### src/rtl/gpu_io_pkg.sv
// Shared types and constants for the GPU UART input path.
// Packet offsets are also consumed by the top level when it loads scene registers.
package gpu_io_pkg;

  localparam int CLK_HZ_DEF = 40_000_000;
  localparam int BAUD_DEF   = 115_200;
  localparam int NUM_BYTES  = 60;
  localparam int IDX_W      = 7;

  localparam int VP_00_OFS       = 30;
  localparam int RENDER_MODE_OFS = 59;

  typedef enum logic [2:0] {
    IDLE,
    START,
    DATA,
    STOP,
    WAIT_HIGH
  } rx_state_t;

  // Full bit period, or half of it for the start-bit midpoint (both truncated).
  function automatic int uart_cycles(input int clk_hz, input int baud, input bit half);
    int bit_cyc;
    bit_cyc = clk_hz / baud;
    return half ? (bit_cyc / 2) : bit_cyc;
  endfunction

endpackage

### src/rtl/uart_packet_rx_if.sv
// Byte/strobe bundle between the UART packet receiver and the register loader.
interface uart_packet_rx_if;
  import gpu_io_pkg::*;

  logic             rx;
  logic [7:0]       read_data;
  logic [IDX_W-1:0] idx;
  logic             update_reg;
  logic             pc_ready;
  logic             rx_err;

  modport master (
    input  rx,
    output read_data, idx, update_reg, pc_ready, rx_err
  );

  modport slave (
    output rx,
    input  read_data, idx, update_reg, pc_ready, rx_err
  );

endinterface

### src/rtl/uart_rx_core.sv
// 8N1 UART byte receiver: input synchroniser, start/data/stop FSM, mid-bit sampling.
// byte_valid / frame_err are single-cycle combinational flags raised at the stop-bit sample.
module uart_rx_core
  import gpu_io_pkg::*;
#(
  parameter int BIT_CYC  = 347,
  parameter int HALF_CYC = 173
) (
  input  logic       clk_40,
  input  logic       rst_n,
  input  logic       rx,
  output logic       byte_valid,
  output logic       frame_err,
  output logic       in_idle,
  output logic [7:0] byte_data
);

  localparam int CNT_W = $clog2(BIT_CYC + 1);

  logic             sync1_q, sync2_q;
  rx_state_t        state_q, state_d;
  logic [CNT_W-1:0] cnt_q, cnt_d;
  logic [2:0]       bit_q, bit_d;
  logic [7:0]       shift_q, shift_d;
  logic             rx_s;

  assign rx_s      = sync2_q;
  assign in_idle   = (state_q == IDLE);
  assign byte_data = shift_q;

  always_ff @(posedge clk_40 or negedge rst_n) begin
    if (!rst_n) begin
      sync1_q <= 1'b1;
      sync2_q <= 1'b1;
      state_q <= IDLE;
      cnt_q   <= '0;
      bit_q   <= '0;
      shift_q <= '0;
    end else begin
      sync1_q <= rx;
      sync2_q <= sync1_q;
      state_q <= state_d;
      cnt_q   <= cnt_d;
      bit_q   <= bit_d;
      shift_q <= shift_d;
    end
  end

  always_comb begin
    state_d    = state_q;
    cnt_d      = cnt_q;
    bit_d      = bit_q;
    shift_d    = shift_q;
    byte_valid = 1'b0;
    frame_err  = 1'b0;
    case (state_q)
      IDLE: begin
        cnt_d = '0;
        bit_d = '0;
        if (!rx_s) state_d = START;
      end
      START: begin
        // Re-check the line at mid start bit; a short low pulse is a glitch.
        if (cnt_q == CNT_W'(HALF_CYC - 1)) begin
          cnt_d   = '0;
          state_d = rx_s ? IDLE : DATA;
        end else begin
          cnt_d = cnt_q + 1'b1;
        end
      end
      DATA: begin
        if (cnt_q == CNT_W'(BIT_CYC - 1)) begin
          cnt_d   = '0;
          shift_d = {rx_s, shift_q[7:1]};
          bit_d   = bit_q + 3'd1;
          if (bit_q == 3'd7) state_d = STOP;
        end else begin
          cnt_d = cnt_q + 1'b1;
        end
      end
      STOP: begin
        if (cnt_q == CNT_W'(BIT_CYC - 1)) begin
          cnt_d = '0;
          if (rx_s) begin
            byte_valid = 1'b1;
            state_d    = IDLE;
          end else begin
            frame_err = 1'b1;
            state_d   = WAIT_HIGH;
          end
        end else begin
          cnt_d = cnt_q + 1'b1;
        end
      end
      WAIT_HIGH: begin
        // A held-low (break) line must not look like a stream of start bits.
        if (rx_s) state_d = IDLE;
      end
      default: state_d = IDLE;
    endcase
  end

endmodule

### src/rtl/uart_packet_rx.sv
// Scene-packet front end: numbers received bytes 0..NUM_BYTES-1, strobes each one out,
// flags packet completion, and drops framing on stop-bit errors or idle gaps.
module uart_packet_rx
  import gpu_io_pkg::*;
#(
  parameter int CLK_HZ       = CLK_HZ_DEF,
  parameter int BAUD         = BAUD_DEF,
  parameter int TIMEOUT_BITS = 20
) (
  input  logic              clk_40,
  input  logic              rst_n,
  uart_packet_rx_if.master  bus
);

  localparam int BIT_CYC  = uart_cycles(CLK_HZ, BAUD, 1'b0);
  localparam int HALF_CYC = uart_cycles(CLK_HZ, BAUD, 1'b1);
  localparam int TMO_CYC  = TIMEOUT_BITS * BIT_CYC;
  localparam int TMO_W    = $clog2(TMO_CYC + 1);

  logic       byte_valid, frame_err, in_idle;
  logic [7:0] byte_data;

  uart_rx_core #(
    .BIT_CYC  (BIT_CYC),
    .HALF_CYC (HALF_CYC)
  ) u_core (
    .clk_40     (clk_40),
    .rst_n      (rst_n),
    .rx         (bus.rx),
    .byte_valid (byte_valid),
    .frame_err  (frame_err),
    .in_idle    (in_idle),
    .byte_data  (byte_data)
  );

  logic [IDX_W-1:0] byte_cnt_q, byte_cnt_d;
  logic [IDX_W-1:0] idx_q, idx_d;
  logic [7:0]       read_data_q, read_data_d;
  logic             update_q, update_d;
  logic             pc_ready_q, pc_ready_d;
  logic             rx_err_q, rx_err_d;
  logic [TMO_W-1:0] idle_cnt_q, idle_cnt_d;

  always_ff @(posedge clk_40 or negedge rst_n) begin
    if (!rst_n) begin
      byte_cnt_q  <= '0;
      idx_q       <= '0;
      read_data_q <= '0;
      update_q    <= 1'b0;
      pc_ready_q  <= 1'b0;
      rx_err_q    <= 1'b0;
      idle_cnt_q  <= '0;
    end else begin
      byte_cnt_q  <= byte_cnt_d;
      idx_q       <= idx_d;
      read_data_q <= read_data_d;
      update_q    <= update_d;
      pc_ready_q  <= pc_ready_d;
      rx_err_q    <= rx_err_d;
      idle_cnt_q  <= idle_cnt_d;
    end
  end

  always_comb begin
    byte_cnt_d  = byte_cnt_q;
    idx_d       = idx_q;
    read_data_d = read_data_q;
    update_d    = 1'b0;
    rx_err_d    = 1'b0;
    idle_cnt_d  = '0;
    // Trails the last byte's strobe so its register load has settled downstream.
    pc_ready_d  = update_q && (idx_q == IDX_W'(NUM_BYTES - 1));
    if (byte_valid) begin
      read_data_d = byte_data;
      idx_d       = byte_cnt_q;
      update_d    = 1'b1;
      byte_cnt_d  = (byte_cnt_q == IDX_W'(NUM_BYTES - 1)) ? '0 : byte_cnt_q + 1'b1;
    end else if (frame_err) begin
      byte_cnt_d = '0;
      rx_err_d   = 1'b1;
    end else if (in_idle && (byte_cnt_q != '0)) begin
      if (idle_cnt_q == TMO_W'(TMO_CYC - 1)) begin
        byte_cnt_d = '0;
        rx_err_d   = 1'b1;
      end else begin
        idle_cnt_d = idle_cnt_q + 1'b1;
      end
    end
  end

  assign bus.read_data  = read_data_q;
  assign bus.idx        = idx_q;
  assign bus.update_reg = update_q;
  assign bus.pc_ready   = pc_ready_q;
  assign bus.rx_err     = rx_err_q;

endmodule

### src/flat_wrapper.sv
// flat-port wrapper written by rule: the top's interface ports become plain ports
module uart_packet_rx_flat import gpu_io_pkg::*;
#(
  parameter int CLK_HZ       = CLK_HZ_DEF,
  parameter int BAUD         = BAUD_DEF,
  parameter int TIMEOUT_BITS = 20
)
  (clk_40, rst_n, bus_rx, bus_read_data, bus_idx, bus_update_reg, bus_pc_ready, bus_rx_err);
  uart_packet_rx_if bus_i ();
  input  logic clk_40;
  input  logic rst_n;
  input wire logic [$bits(bus_i.rx)-1:0] bus_rx;
  output wire logic [$bits(bus_i.read_data)-1:0] bus_read_data;
  output wire logic [$bits(bus_i.idx)-1:0] bus_idx;
  output wire logic [$bits(bus_i.update_reg)-1:0] bus_update_reg;
  output wire logic [$bits(bus_i.pc_ready)-1:0] bus_pc_ready;
  output wire logic [$bits(bus_i.rx_err)-1:0] bus_rx_err;
  assign bus_i.rx = bus_rx;
  assign bus_read_data = bus_i.read_data;
  assign bus_idx = bus_i.idx;
  assign bus_update_reg = bus_i.update_reg;
  assign bus_pc_ready = bus_i.pc_ready;
  assign bus_rx_err = bus_i.rx_err;
  uart_packet_rx #(.CLK_HZ(CLK_HZ), .BAUD(BAUD), .TIMEOUT_BITS(TIMEOUT_BITS)) u_core (.clk_40(clk_40), .rst_n(rst_n), .bus(bus_i));
endmodule
### config.mk
export PLATFORM = asap7
export DESIGN_NAME = uart_packet_rx_flat
export DESIGN_NICKNAME = d
export VERILOG_FILES = /design/src/rtl/gpu_io_pkg.sv /design/src/rtl/uart_packet_rx_if.sv /design/src/rtl/uart_rx_core.sv /design/src/rtl/uart_packet_rx.sv /design/src/flat_wrapper.sv
export SDC_FILE = /design/constraint.sdc
export NUM_CORES = 1
export LEC_CHECK = 0
export BUFFER_PORTS_ARGS = -buffer_cell BUFx2_ASAP7_75t_R
export CAP_MARGIN = 20
export CORE_ASPECT_RATIO = 0.6
export CORE_MARGIN = 0.5
export CORE_UTILIZATION = 30
export CORNER = WC
export DETAILED_ROUTE_END_ITERATION = 6
export PLACE_DENSITY_LB_ADDON = 0.15
export SYNTH_ARGS = -nofsm -noshare
export SYNTH_HDL_FRONTEND = slang
export SYNTH_SLANG_ARGS = --single-unit
### constraint.sdc
# times in ps, capacitances in fF
create_clock -name clk_40 -period 1095 [get_ports clk_40]
set_input_delay 164.25 -clock clk_40 [delete_from_list [all_inputs] [get_ports clk_40]]
set_output_delay 164.25 -clock clk_40 [all_outputs]
set_load 1 [all_outputs]
# Yosys cells after proc, flatten, opt, wreduce, memory -nomap -nowiden
# Index checks and enable logic that the tools add are counted.
# totals
wordCells,80
reg_bits,63
input_bits,3
out_inout_bits,18
# op_classes
n_addsub,4
eq_ne,16
mux,34
n_reduce_logical,13
# op_table
operator,n
two-way mux 13 bit,4
two-way mux 7 bit,5
one-hot mux 9 bit (3 select lines),1
two-way mux 3 bit,8
two-way mux 9 bit,2
one-hot mux 3 bit (5 select lines),1
== test 7 x 6 -> 1 bit (second input constant),2
adder 13 x 1 -> 13 bit (second input constant),1
== test 13 bit (second input constant),1
inequality test 2 bit (second input constant),6
two-way mux 1 bit,11
adder 9 x 1 -> 9 bit (second input constant),1
== test 9 x 8 -> 1 bit (second input constant),1
== test 9 bit (second input constant),1
nonzero test 3 bit,3
adder 7 x 1 -> 7 bit (second input constant),1
nonzero test 7 bit,1
== test 3 x 2 -> 1 bit (second input constant),2
== test 3 bit (second input constant),2
one-hot mux 3 bit (2 select lines),1
AND reduction 2 bit,3
AND reduction 6 bit,1
adder 3 x 1 -> 3 bit (second input constant),1
== test 3 x 1 -> 1 bit (second input constant),1
other kinds (5),6

# Logic depth before layout (Yosys ltp)
# Gate-level depths: netlist of the first run.
# logic_depth
depth_word,5
mapped_depth,8

# Cells and area by module
# Synthesis of the first run repeated with hierarchy kept, for this count alone.
# hier_totals
hier_cells,336
area_unflattened_um2,48.858
# by_module_without_submodules
module,instances,area_each_um2,seq_area_each_um2,cells_each
uart_packet_rx,1,27.833,14.405,187
uart_rx_core,1,21.024,9.477,149

# Worst setup path after synthesis of the first run
# Ideal clock, no wire load.
# synth_timing
kind,register to register
start,reg u_core.idle_cnt_q[0]
end,reg u_core.idle_cnt_q[12]
arrival_time_ps,463.7
period_less_slack_ps,497.3
slack_ps,597.7
stages_incl_launch_ff,7
setup_ps,33.5
path_cell_list,DFFASRHQNx1 -> OR5x1 -> OR4x1 -> OR4x1 -> OR2x2 -> XNOR2x1 -> AND2x4
# synth_via
elab_chain_cells,5
word_cells_on_any_way,6
cone_classes,1 x add/sub; 1 x eq/ne; 4 x mux
# synth_lines
element,line_no,source
start: declaration,uart_packet_rx.sv:42,"logic [TMO_W-1:0] idle_cnt_q, idle_cnt_d;"
start signal: assignment,uart_packet_rx.sv:60,idle_cnt_q <= idle_cnt_d;
adder 13 x 1 -> 13 bit / == test 13 bit (equally long branches),"uart_packet_rx.sv:86, uart_packet_rx.sv:82",
two-way mux 13 bit *,uart_packet_rx.sv:82,if (idle_cnt_q == TMO_W'(TMO_CYC - 1)) begin
two-way mux 13 bit *,uart_packet_rx.sv:81,end else if (in_idle && (byte_cnt_q != '0)) begin
two-way mux 13 bit *,uart_packet_rx.sv:78,end else if (frame_err) begin
two-way mux 13 bit *,uart_packet_rx.sv:73,if (byte_valid) begin
net u_core.idle_cnt_d[12],uart_packet_rx.sv:42,
# The timed path passes the listed nets; every way through them passes the cells marked *.
# A chain may end at the register's enable or synchronous reset.

# Final worst setup path of the first run
# layout_timing
start,reg u_core.u_core.cnt_q[2]
end,reg u_core.byte_cnt_q[0]
# layout_via
elab_chain_cells,5
word_cells_on_any_way,10
cone_classes,1 x eq/ne; 6 x mux; 3 x reduce/logical
# layout_lines
element,line_no,source
start: declaration,uart_rx_core.sv:22,"logic [CNT_W-1:0] cnt_q, cnt_d;"
start signal: assignment,uart_rx_core.sv:43,cnt_q <= cnt_d;
== test 9 bit *,uart_rx_core.sv:82,if (cnt_q == CNT_W'(BIT_CYC - 1)) begin
two-way mux 1 bit,uart_rx_core.sv:82,
two-way mux 1 bit,uart_rx_core.sv:56,case (state_q)
nonzero test 3 bit (no source line) / two-way mux 7 bit (equally long branches),--,
AND reduction 2 bit (no source line) / two-way mux 7 bit (equally long branches),--,
end signal: assignment,uart_packet_rx.sv:54,byte_cnt_q <= byte_cnt_d;
end: declaration,uart_packet_rx.sv:36,"logic [IDX_W-1:0] byte_cnt_q, byte_cnt_d;"
# Every way passes the cells marked *; elsewhere a longest branch is shown, timed or not.

==> out/summary.txt, run 1 <==
PwrDens -> 1370 nW/um^2
H-tree level count -> 3
data required time at the worst endpoint -> 1157 ps
gpl congestion -> 0.523
drt drc -> 0
hold path start -> u_core.u_core.sync1_q
Gate Count Post-Synth -> 311
Synth warnings -> 1
Num CTS Buffers -> 9
Most flops, register -> u_core.idle_cnt_q
Netlist cell types -> 32
Antenna diodes -> 0
pins over their slew limit -> 0
Setup Fix Bufs, Post-CTS -> 0
Net Sw Frac -> 32.3%
RSZ-0062 raised after global routing -> no
Setup CP Type -> register to register
Clock power frac -> 55.0%
final WL -> 793 um
largest net degree at the start of global routing -> 34
crit share post-route -> 51.2%
biggest regs -> u_core.idle_cnt_q: 13 flops, u_core.u_core.cnt_q: 9 flops
share of power burned in registers -> 41.0%
vias per cell -> 6.32
post-synthesis simple-gate area fraction -> 25.8%
highest achievable clock rate -> 1780 MHz
flop-to-flop setup slack -> 534 ps
CTS Buffer Depth -> 2
Largest register FFs -> 13
status -> finished clean
TritonCTS clock tree -> built
Tmin final -> 561 ps
hold depth -> 1
synthesized area per cell -> 0.149 um^2
# rows -> 35
Initial Util -> 30.6%
combinational family with the most area after synthesis -> simple AND/OR/NAND/NOR gates
Rel. slew slack -> 30.9%
Clock transition at path regs -> 35 ps
WP data arrival -> 623 ps
endpoint type of the worst setup path -> register
Die X-Extent -> 17.0 um
Setup TNS Final -> 0 ps
Die ar. -> 181 um^2
Die Ht -> 10.6 um
final setup fails -> 0
gr usage total -> 5.67%
worst skew pair latency -> 92 ps
synth-to-layout area growth -> 15.7%
post-synthesis adder-cell area fraction -> 0%
Yosys reg bits -> 63
layout cell share with drive strength beyond 1 -> 24.3%
Port Buf Inserts -> 20
IO Pins -> 21
Net Switching -> 0.0237 mW
TritonRoute pass-1 iters -> 3
WL/cell -> 1.69 um
DRT iter0 DRCs -> 109
CTS Hold Bufs -> 0
nets -> 397
power after layout -> 0.0735 mW
Leakage -> 583 nW
worst min path class -> register to register
crit-path max FO -> 22
Post-DP HPWL -> 552 um
fillers -> 753
dominant synthesized flop cell -> DFFASRHQNx1
gr ovfl total -> 0
clk sink count -> 63
Internal -> 0.0492 mW
worst slew pin tran -> 221 ps
Hold EP -> u_core.u_core.rx_s
CP Launch Point -> u_core.u_core.cnt_q[2]
Combinational Power Share -> 4.0%
Worst Clk Skew -> 6.39 ps
Fin. Hold Viols -> 0
vias in the first global route -> 2,557
startpoint types -> register
post_cts resized -> 0
r2r endpoint -> u_core.byte_cnt_q[0]
Post-DRT Antenna Nets -> 0
r2r worst-path depth -> 7
xor-xnor portion of the synthesized cell area -> 3.15%
RR Startpoint -> u_core.u_core.cnt_q[2]
via count -> 2,965
first-pass GRT wire length -> 1280 um
Mapped Area -> 46.3 um^2
Async S/R FF share, synth -> 100%
Worst VDD drop -> 496 uV
CORE AREA -> 151 um^2
max-cap viol count -> 0
sequential area share after synthesis -> 51.6%
most frequent cells in the layout -> 63 x DFFASRHQNx1, 63 x TIEHIx1, 42 x INVx1
compound-gate portion of the synthesized area -> 13.2%
Root Driver -> BUFx4
-- power groups by stage --
| stage | combinational (mW) | clock [mW] | sequential, mW |
|---|---|---|---|
| final | 0.00297 | 0.0404 | 0.0301 |
| after global routing | 0.00327 | 0.0435 | 0.0300 |
| after CTS | 0.00299 | 0.0418 | 0.0301 |
| after detailed placement | 0.00300 | 0 | 0.0310 |
| after global placement | 0.00298 | 0 | 0.0310 |
| after floorplan | 0.00173 | 0 | 0.0310 |
-- per-stage QoR --
stage	std cells	hold WS [ps]	setup WS [ps]	cell area [um^2]	utilization, %
after floorplan	373	67.2	598	49.0	-
after global placement	453	67.9	550	51.8	34.3
after detailed placement	453	68.5	542	51.8	34.3
after CTS	469	64.0	533	53.6	35.5
after global routing	469	59.6	516	53.6	35.5
final	469	67.8	534	53.6	35.5
-- cell usage after synthesis, drive strengths merged, types with 3 or more instances --
library cell   n  share of area (%)
AND2          16                3.2
AND3          32                6.0
AND4           5                1.1
AND5           3               0.76
AO21           8                1.5
AOI21          9                2.3
BUF           12                1.9
DFFASRHQN     63                 52
INV           44                4.2
NAND2         28                5.3
NOR2           6                1.1
NOR3           3                1.0
OA21          21                4.6
OAI21          7                1.8
OR2            9                1.7
OR3           14                2.6
OR4            6                1.3
OR5            5                1.3
XNOR2          3                1.1
XOR2           6                2.1
-- per-layer routing --
layer,track usage (%),routed length (um)
M2,15.5,400
M5,1.38,9
M4,2.20,51
M3,9.11,331
M6,0,0
M7,0,0
-- worst max-delay path, cell delays in order (launching register included) --
cell and delay (ps):
DFFASRHQNx1 122, AND2x2 46, AND5x1 73, AND2x2 65, AND3x1 48, BUFx2 83
AND2x2 59, OR2x2 30
-- cell families (layout without fill, tap and decap cells) --
logic type,Yosys count,count (layout)
and+or+nand+nor,128,128
DFF,63,63
buffers and inverters,56,82
AOI/OAI and AO/OA,54,54
xor gates and xnor gates,9,9
other,1,63
-- layout make-up --
class	count	area, um^2	share of cell area, %
clock buffers	11	1.30	2.42
repair buffers	22	1.62	3.02
inverters	44	1.95	3.65
flip-flops and latches	63	23.9	44.6
multi-input cells	191	19.5	36.5
tie cells	63	2.76	5.15
well taps	70	2.04	3.81
clock inverters	5	0.481	0.898
-- worst max-delay path by stage --
stage | depth (start not counted) | to | slack (ps)
floorplan | 6 | u_core.idle_cnt_q[12] | 598
global placement | 7 | u_core.byte_cnt_q[0] | 550
detailed placement | 7 | u_core.byte_cnt_q[0] | 542
CTS | 7 | u_core.byte_cnt_q[0] | 533
global route | 7 | u_core.byte_cnt_q[0] | 516
finish | 7 | u_core.byte_cnt_q[0] | 534
Power figures use the tool's default switching activity.
==> inputs of run 2 (changes only) <==
Clock period 1095 ps to 540 ps, I/O delays scaled along.
==> run 2 against run 1 <==
Global-route usage is 0.41 points higher. First-iteration DRC count shrank 47%. Sequential share of layout area fell by 1.0 points. Final cell count is 3.6% higher. Sequential power up 100%. Die area did not move. Total power up 97%. Critical path depth decreased by 1. Combinational power is 99% higher. Design area grew 2.3%. Clock-buffer cell count fell by 1. Critical endpoint is now u_core.idle_cnt_q[12]. Largest cell class unchanged. Highest routed layer unchanged.
==> out/summary.txt, run 2 (synthesis results as in run 1) <==
DRT iter0 DRCs -> 58 (was 109)
r2r worst-path depth -> 6 (was 7)
Clock power frac -> 53.8% (was 55.0%)
Rel. slew slack -> 28.3% (was 30.9%)
Post-DP HPWL -> 607 um (was 552 um)
WL/cell -> 1.76 um (was 1.69 um)
fillers -> 734 (was 753)
endpoint type of the worst setup path -> register (unchanged)
# rows -> 35 (unchanged)
H-tree level count -> 3 (unchanged)
drt drc -> 0 (unchanged)
Fin. Hold Viols -> 0 (unchanged)
Net Sw Frac -> 33.6% (was 32.3%)
Setup CP Type -> register to register (unchanged)
Leakage -> 615 nW (was 583 nW)
TritonCTS clock tree -> built (unchanged)
Die X-Extent -> 17.0 um (unchanged)
CORE AREA -> 151 um^2 (unchanged)
Sequential cell area -> 23.9 um^2 (unchanged)
Tmin final -> 477 ps (was 561 ps)
Worst VDD drop -> 1080 uV (was 496 uV)
share of power burned in registers -> 42.1% (was 41.0%)
final setup fails -> 0 (unchanged)
Combinational Power Share -> 4.1% (was 4.0%)
RSZ-0062 raised after global routing -> no (unchanged)
PwrDens -> 2640 nW/um^2 (was 1370 nW/um^2)
pins over their slew limit -> 0 (unchanged)
Post-DRT Antenna Nets -> 0 (unchanged)
final core occ -> 36.3% (was 35.5%)
Internal -> 0.0953 mW (was 0.0492 mW)
crit-path max FO -> 5 (was 22)
CTS Buffer Depth -> 2 (unchanged)
nets -> 414 (was 397)
worst skew pair latency -> 93 ps (was 92 ps)
hold depth -> 2 (was 1)
clk sink count -> 63 (unchanged)
Die ar. -> 181 um^2 (unchanged)
Worst Clk Skew -> 6.71 ps (was 6.39 ps)
gr ovfl total -> 0 (unchanged)
via count -> 3,147 (was 2,965)
Setup Fix Bufs, Post-CTS -> 0 (unchanged)
area of the multi-input gates -> 19.5 um^2 (unchanged)
worst min path class -> primary input to register (was register to register)
startpoint types -> register (unchanged)
gpl congestion -> 0.548 (was 0.523)
largest net degree at the start of global routing -> 44 (was 34)
Initial Util -> 30.6% (unchanged)
biggest regs -> u_core.idle_cnt_q: 13 flops, u_core.u_core.cnt_q: 9 flops (unchanged)
highest achievable clock rate -> 2100 MHz (was 1780 MHz)
vias per cell -> 6.48 (was 6.32)
synth-to-layout area growth -> 18.4% (was 15.7%)
crit share post-route -> 88.3% (was 51.2%)
Setup TNS Final -> 0 ps (unchanged)
Root Driver -> BUFx4 (unchanged)
Net Switching -> 0.0486 mW (was 0.0237 mW)
IO Pins -> 21 (unchanged)
Clock transition at path regs -> 34 ps (was 35 ps)
Port Buf Inserts -> 20 (unchanged)
Most flops, register -> u_core.idle_cnt_q (unchanged)
data required time at the worst endpoint -> 603 ps (was 1157 ps)
worst slew pin tran -> 229 ps (was 221 ps)
most frequent cells in the layout -> 63 x DFFASRHQNx1, 63 x TIEHIx1, 42 x INVx1 (unchanged)
Largest register FFs -> 13 (unchanged)
max-cap viol count -> 0 (unchanged)
vias in the first global route -> 2,609 (was 2,557)
layout cell share with drive strength beyond 1 -> 27.4% (was 24.3%)
gr usage total -> 6.08% (was 5.67%)
final WL -> 853 um (was 793 um)
WP data arrival -> 540 ps (was 623 ps)
TritonRoute pass-1 iters -> 3 (unchanged)
first-pass GRT wire length -> 1360 um (was 1280 um)
Num CTS Buffers -> 9 (unchanged)
Antenna diodes -> 0 (unchanged)
Die Ht -> 10.6 um (unchanged)
status -> finished clean (unchanged)
-- run 2: changes by cell type in the layout (fill, tap and decap cells not counted), sizes merged --
cell,previous run,this run
BUF,33,49
INV,49,50
-- run 2: timing repair --
item / CTS / global route
hold endpoints to repair: 1 / 0
hold buffers: 1 / 0
gates resized for setup: 0 / 0
-- run 2: critical path: stages (launching register included) --
cell	delay, ps
DFFASRHQNx1	115
OR5x1	79
OR4x1	81
OR4x1	76
OR2x2	47
XNOR2x1	20
AND2x4	30
-- run 2: layout make-up --
type | instances | area share (%)
Clock buffer | 10 | 2.05
Clock inverter | 6 | 0.958
Inverter | 44 | 3.57
Multi-Input combinational cell | 191 | 35.6
Sequential cell | 63 | 43.6
Tap cell | 70 | 3.73
Tie cell | 63 | 5.03
Timing Repair Buffer | 39 | 5.43
-- run 2: path summary, 6_finish.rpt --
kind / start / endpoint / slack, ps
min in group asynchronous: rst_n / u_core.idle_cnt_q[6] / 17
setup / recovery: u_core.idle_cnt_q[2] / u_core.idle_cnt_q[12] / 63
hold reg to reg: u_core.u_core.sync1_q / u_core.u_core.rx_s / 67
max in group asynchronous: rst_n / u_core.u_core.bit_q[1] / 370
hold / removal: bus_rx / u_core.u_core.sync1_q / 12
setup reg to reg: u_core.idle_cnt_q[2] / u_core.idle_cnt_q[12] / 63
-- run 2: metal layers --
layer / routed length, um / vias to the layer above / global-route usage (%)
M1: - / 1177 / -
M2: 439 / 1805 / 17.7
M3: 335 / 150 / 8.97
M4: 68 / 15 / 2.33
M5: 10 / 0 / 1.28
M6: 0 / 0 / 0
M7: 0 / - / 0
-- run 2: power groups by stage --
| stage | combinational (mW) | clock [mW] | sequential (mW) |
|---|---|---|---|
| 4_1_cts | 0.00591 | 0.0798 | 0.0609 |
| 5_1_grt | 0.00646 | 0.0837 | 0.0608 |
| 2_1_floorplan | 0.00309 | 0 | 0.0627 |
| 3_3_place_gp | 0.00577 | 0 | 0.0628 |
| 6_report | 0.00590 | 0.0778 | 0.0609 |
| 3_5_place_dp | 0.00582 | 0 | 0.0628 |
-- run 2: metrics by stage --
step	total power [mW]	hold WS [ps]	instances	area, um^2	worst slack (ps)
3_5_place_dp	0.0686	67.9	469	53.1	67.5
3_3_place_gp	0.0685	67.8	469	53.1	73.0
5_1_grt	0.151	4.58	486	54.8	43.9
4_1_cts	0.147	8.02	486	54.8	61.4
2_1_floorplan	0.0658	38.2	373	49.0	42.7
6_report	0.145	11.6	486	54.8	63.1
==> inputs of run 3 (changes only) <==
Settings changed: CELL_PAD_IN_SITES_DETAIL_PLACEMENT from default to 1, CELL_PAD_IN_SITES_GLOBAL_PLACEMENT from default to 1.
==> run 3 against run 2 <==
Via count down 2.1%. Clock skew is 0.50 ps lower. Design area is the same. Combinational power fell by 1%. Global-route usage grew 0.16 points. Flip-flop and latch count did not move. First-iteration DRC count shrank 22%. Sequential power hardly changed. Largest cell class unchanged. Highest routed layer unchanged.
==> out/summary.txt, run 3 (synthesis results as in run 1) <==
status -> finished clean (unchanged)
Post-DRT Antenna Nets -> 0 (unchanged)
crit-path max FO -> 5 (unchanged)
Worst Clk Skew -> 6.21 ps (was 6.71 ps)
via count -> 3,080 (was 3,147)
nets -> 410 (was 414)
fillers -> 868 (was 734)
PwrDens -> 2840 nW/um^2 (was 2640 nW/um^2)
Leakage -> 613 nW (was 615 nW)
Root Driver -> BUFx4 (unchanged)
final WL -> 868 um (was 853 um)
layout cell share with drive strength beyond 1 -> 26.7% (was 27.4%)
vias per cell -> 6.39 (was 6.48)
biggest regs -> u_core.idle_cnt_q: 13 flops, u_core.u_core.cnt_q: 9 flops (unchanged)
WP data arrival -> 543 ps (was 540 ps)
worst skew pair latency -> 92 ps (was 93 ps)
# rows -> 35 (unchanged)
highest achievable clock rate -> 2080 MHz (was 2100 MHz)
Critical path buffers and inverters -> 0 (unchanged)
final setup fails -> 0 (unchanged)
WL/cell -> 1.80 um (was 1.76 um)
max-cap viol count -> 0 (unchanged)
Tmin final -> 481 ps (was 477 ps)
worst slew pin tran -> 181 ps (was 229 ps)
Fin. Hold Viols -> 0 (unchanged)
slowest cell delay on critical path -> 115 ps (about the same)
Post-DP HPWL -> 626 um (was 607 um)
gr ovfl total -> 0 (unchanged)
gr usage total -> 6.24% (was 6.08%)
Setup Fix Bufs, Post-CTS -> 0 (unchanged)
RSZ-0062 raised after global routing -> no (unchanged)
first-pass GRT wire length -> 1410 um (was 1360 um)
Die X-Extent -> 17.0 um (unchanged)
Die ar. -> 181 um^2 (unchanged)
CTS Hold Bufs -> 1 (unchanged)
post_cts resized -> 0 (unchanged)
Setup TNS Final -> 0 ps (unchanged)
sequence of cells on the critical path -> OR5x1, OR4x1, OR4x1, OR2x2, XNOR2x1, AND2x4 (unchanged)
H-tree level count -> 3 (unchanged)
CORE AREA -> 151 um^2 (unchanged)
Die Ht -> 10.6 um (unchanged)
Area after DPL -> 52.8 um^2 (was 53.1 um^2)
TritonRoute pass-1 iters -> 3 (unchanged)
CTS Buffer Depth -> 2 (unchanged)
synth-to-layout area growth -> 18.4% (unchanged)
delay-heaviest family, CP -> simple AND/OR/NAND/NOR gates (unchanged)
drt drc -> 0 (unchanged)
final core occ -> 36.3% (unchanged)
Most common cell on crit path -> OR4x1 (unchanged)
vias in the first global route -> 2,812 (was 2,609)
most frequent cells in the layout -> 63 x DFFASRHQNx1, 63 x TIEHIx1, 42 x INVx1 (unchanged)
endpoint type of the worst setup path -> register (unchanged)
startpoint types -> register (unchanged)
crit share post-route -> 89.1% (was 88.3%)
Antenna diodes -> 0 (unchanged)
pins over their slew limit -> 0 (unchanged)
Most flops, register -> u_core.idle_cnt_q (unchanged)
Worst VDD drop -> 818 uV (was 1080 uV)
cell area after layout -> 54.8 um^2 (unchanged)
Largest register FFs -> 13 (unchanged)
DRT iter0 DRCs -> 45 (was 58)
data required time at the worst endpoint -> 601 ps (was 603 ps)
largest net degree at the start of global routing -> 38 (was 44)
Rel. slew slack -> 43.3% (was 28.3%)
CP max-delay cell -> DFFASRHQNx1 (unchanged)
WHS -> 13.7 ps (was 11.6 ps)
Setup CP Type -> register to register (unchanged)
Port Buf Inserts -> 20 (unchanged)
clk sink count -> 63 (unchanged)
IO Pins -> 21 (unchanged)
worst min path class -> primary input to async pin (was primary input to register)
Cells after DPL -> 465 (was 469)
Initial Util -> 30.6% (unchanged)
Num CTS Buffers -> 9 (unchanged)
gpl congestion -> 0.526 (was 0.548)
Clock transition at path regs -> 33 ps (was 34 ps)
final std cells w/o fill -> 482 (was 486)
TritonCTS clock tree -> built (unchanged)
-- run 3: changes by cell type in the layout (fill, tap and decap cells not counted), sizes merged --
cell  delta
INV      -3
BUF      -1
-- run 3: per-stage QoR --
step | power, mW | setup slack (ps)
after floorplan | 0.0658 | 42.7
after global placement | 0.0686 | 63.6
after detailed placement | 0.0685 | 65.1
after CTS | 0.158 | 56.9
after global routing | 0.161 | 42.7
final | 0.156 | 58.7
-- run 3: path summary, 6_finish.rpt --
check,from,endpoint,slack [ps],cells after the start
max,u_core.idle_cnt_q[2],u_core.idle_cnt_q[12],59,6
max reg2reg,u_core.idle_cnt_q[2],u_core.idle_cnt_q[12],59,6
max in group asynchronous,rst_n,u_core.bus.idx[4],380,2
min reg2reg,u_core.u_core.sync1_q,u_core.u_core.rx_s,63,1
min in group clk_40,bus_rx,u_core.u_core.sync1_q,14,2
min,rst_n,u_core.idle_cnt_q[8],14,1
-- run 3: worst reg2reg max path, delay by kind of cell, from the launching register on --
kind / cells / stage delay (ps)
xor+xnor: 1 / 21
flops: 1 / 115
simple gates: 5 / 317
-- run 3: where the power goes --
group	leakage [nW]	switching (mW)	internal, mW	total (mW)
registers	118	0.000215	0.0606	0.0609
clock network	34.2	0.0414	0.0475	0.0889
logic	461	0.00475	0.000630	0.00584
-- run 3: per-layer routing --
| layer | track usage [%] | wire length [um] | up-vias | share of wire (%) |
|---|---|---|---|---|
| M1 | - | - | 1169 | - |
| M6 | 0 | 0 | 0 | 0 |
| M2 | 17.0 | 448 | 1802 | 52 |
| M7 | 0 | 0 | - | 0 |
| M4 | 2.24 | 43 | 15 | 5.0 |
| M3 | 10.2 | 364 | 94 | 42 |
| M5 | 1.33 | 11 | 0 | 1.3 |
-- run 3: area by class of cell --
cell class	instances	area [um^2]	share of cell area, %
Timing Repair Buffer	35	2.68	4.90
Clock inverter	3	0.262	0.479
Sequential cell	63	23.9	43.6
Multi-Input combinational cell	191	19.5	35.6
Tap cell	70	2.04	3.73
Inverter	44	1.95	3.57
Tie cell	63	2.76	5.03
Clock buffer	13	1.68	3.06
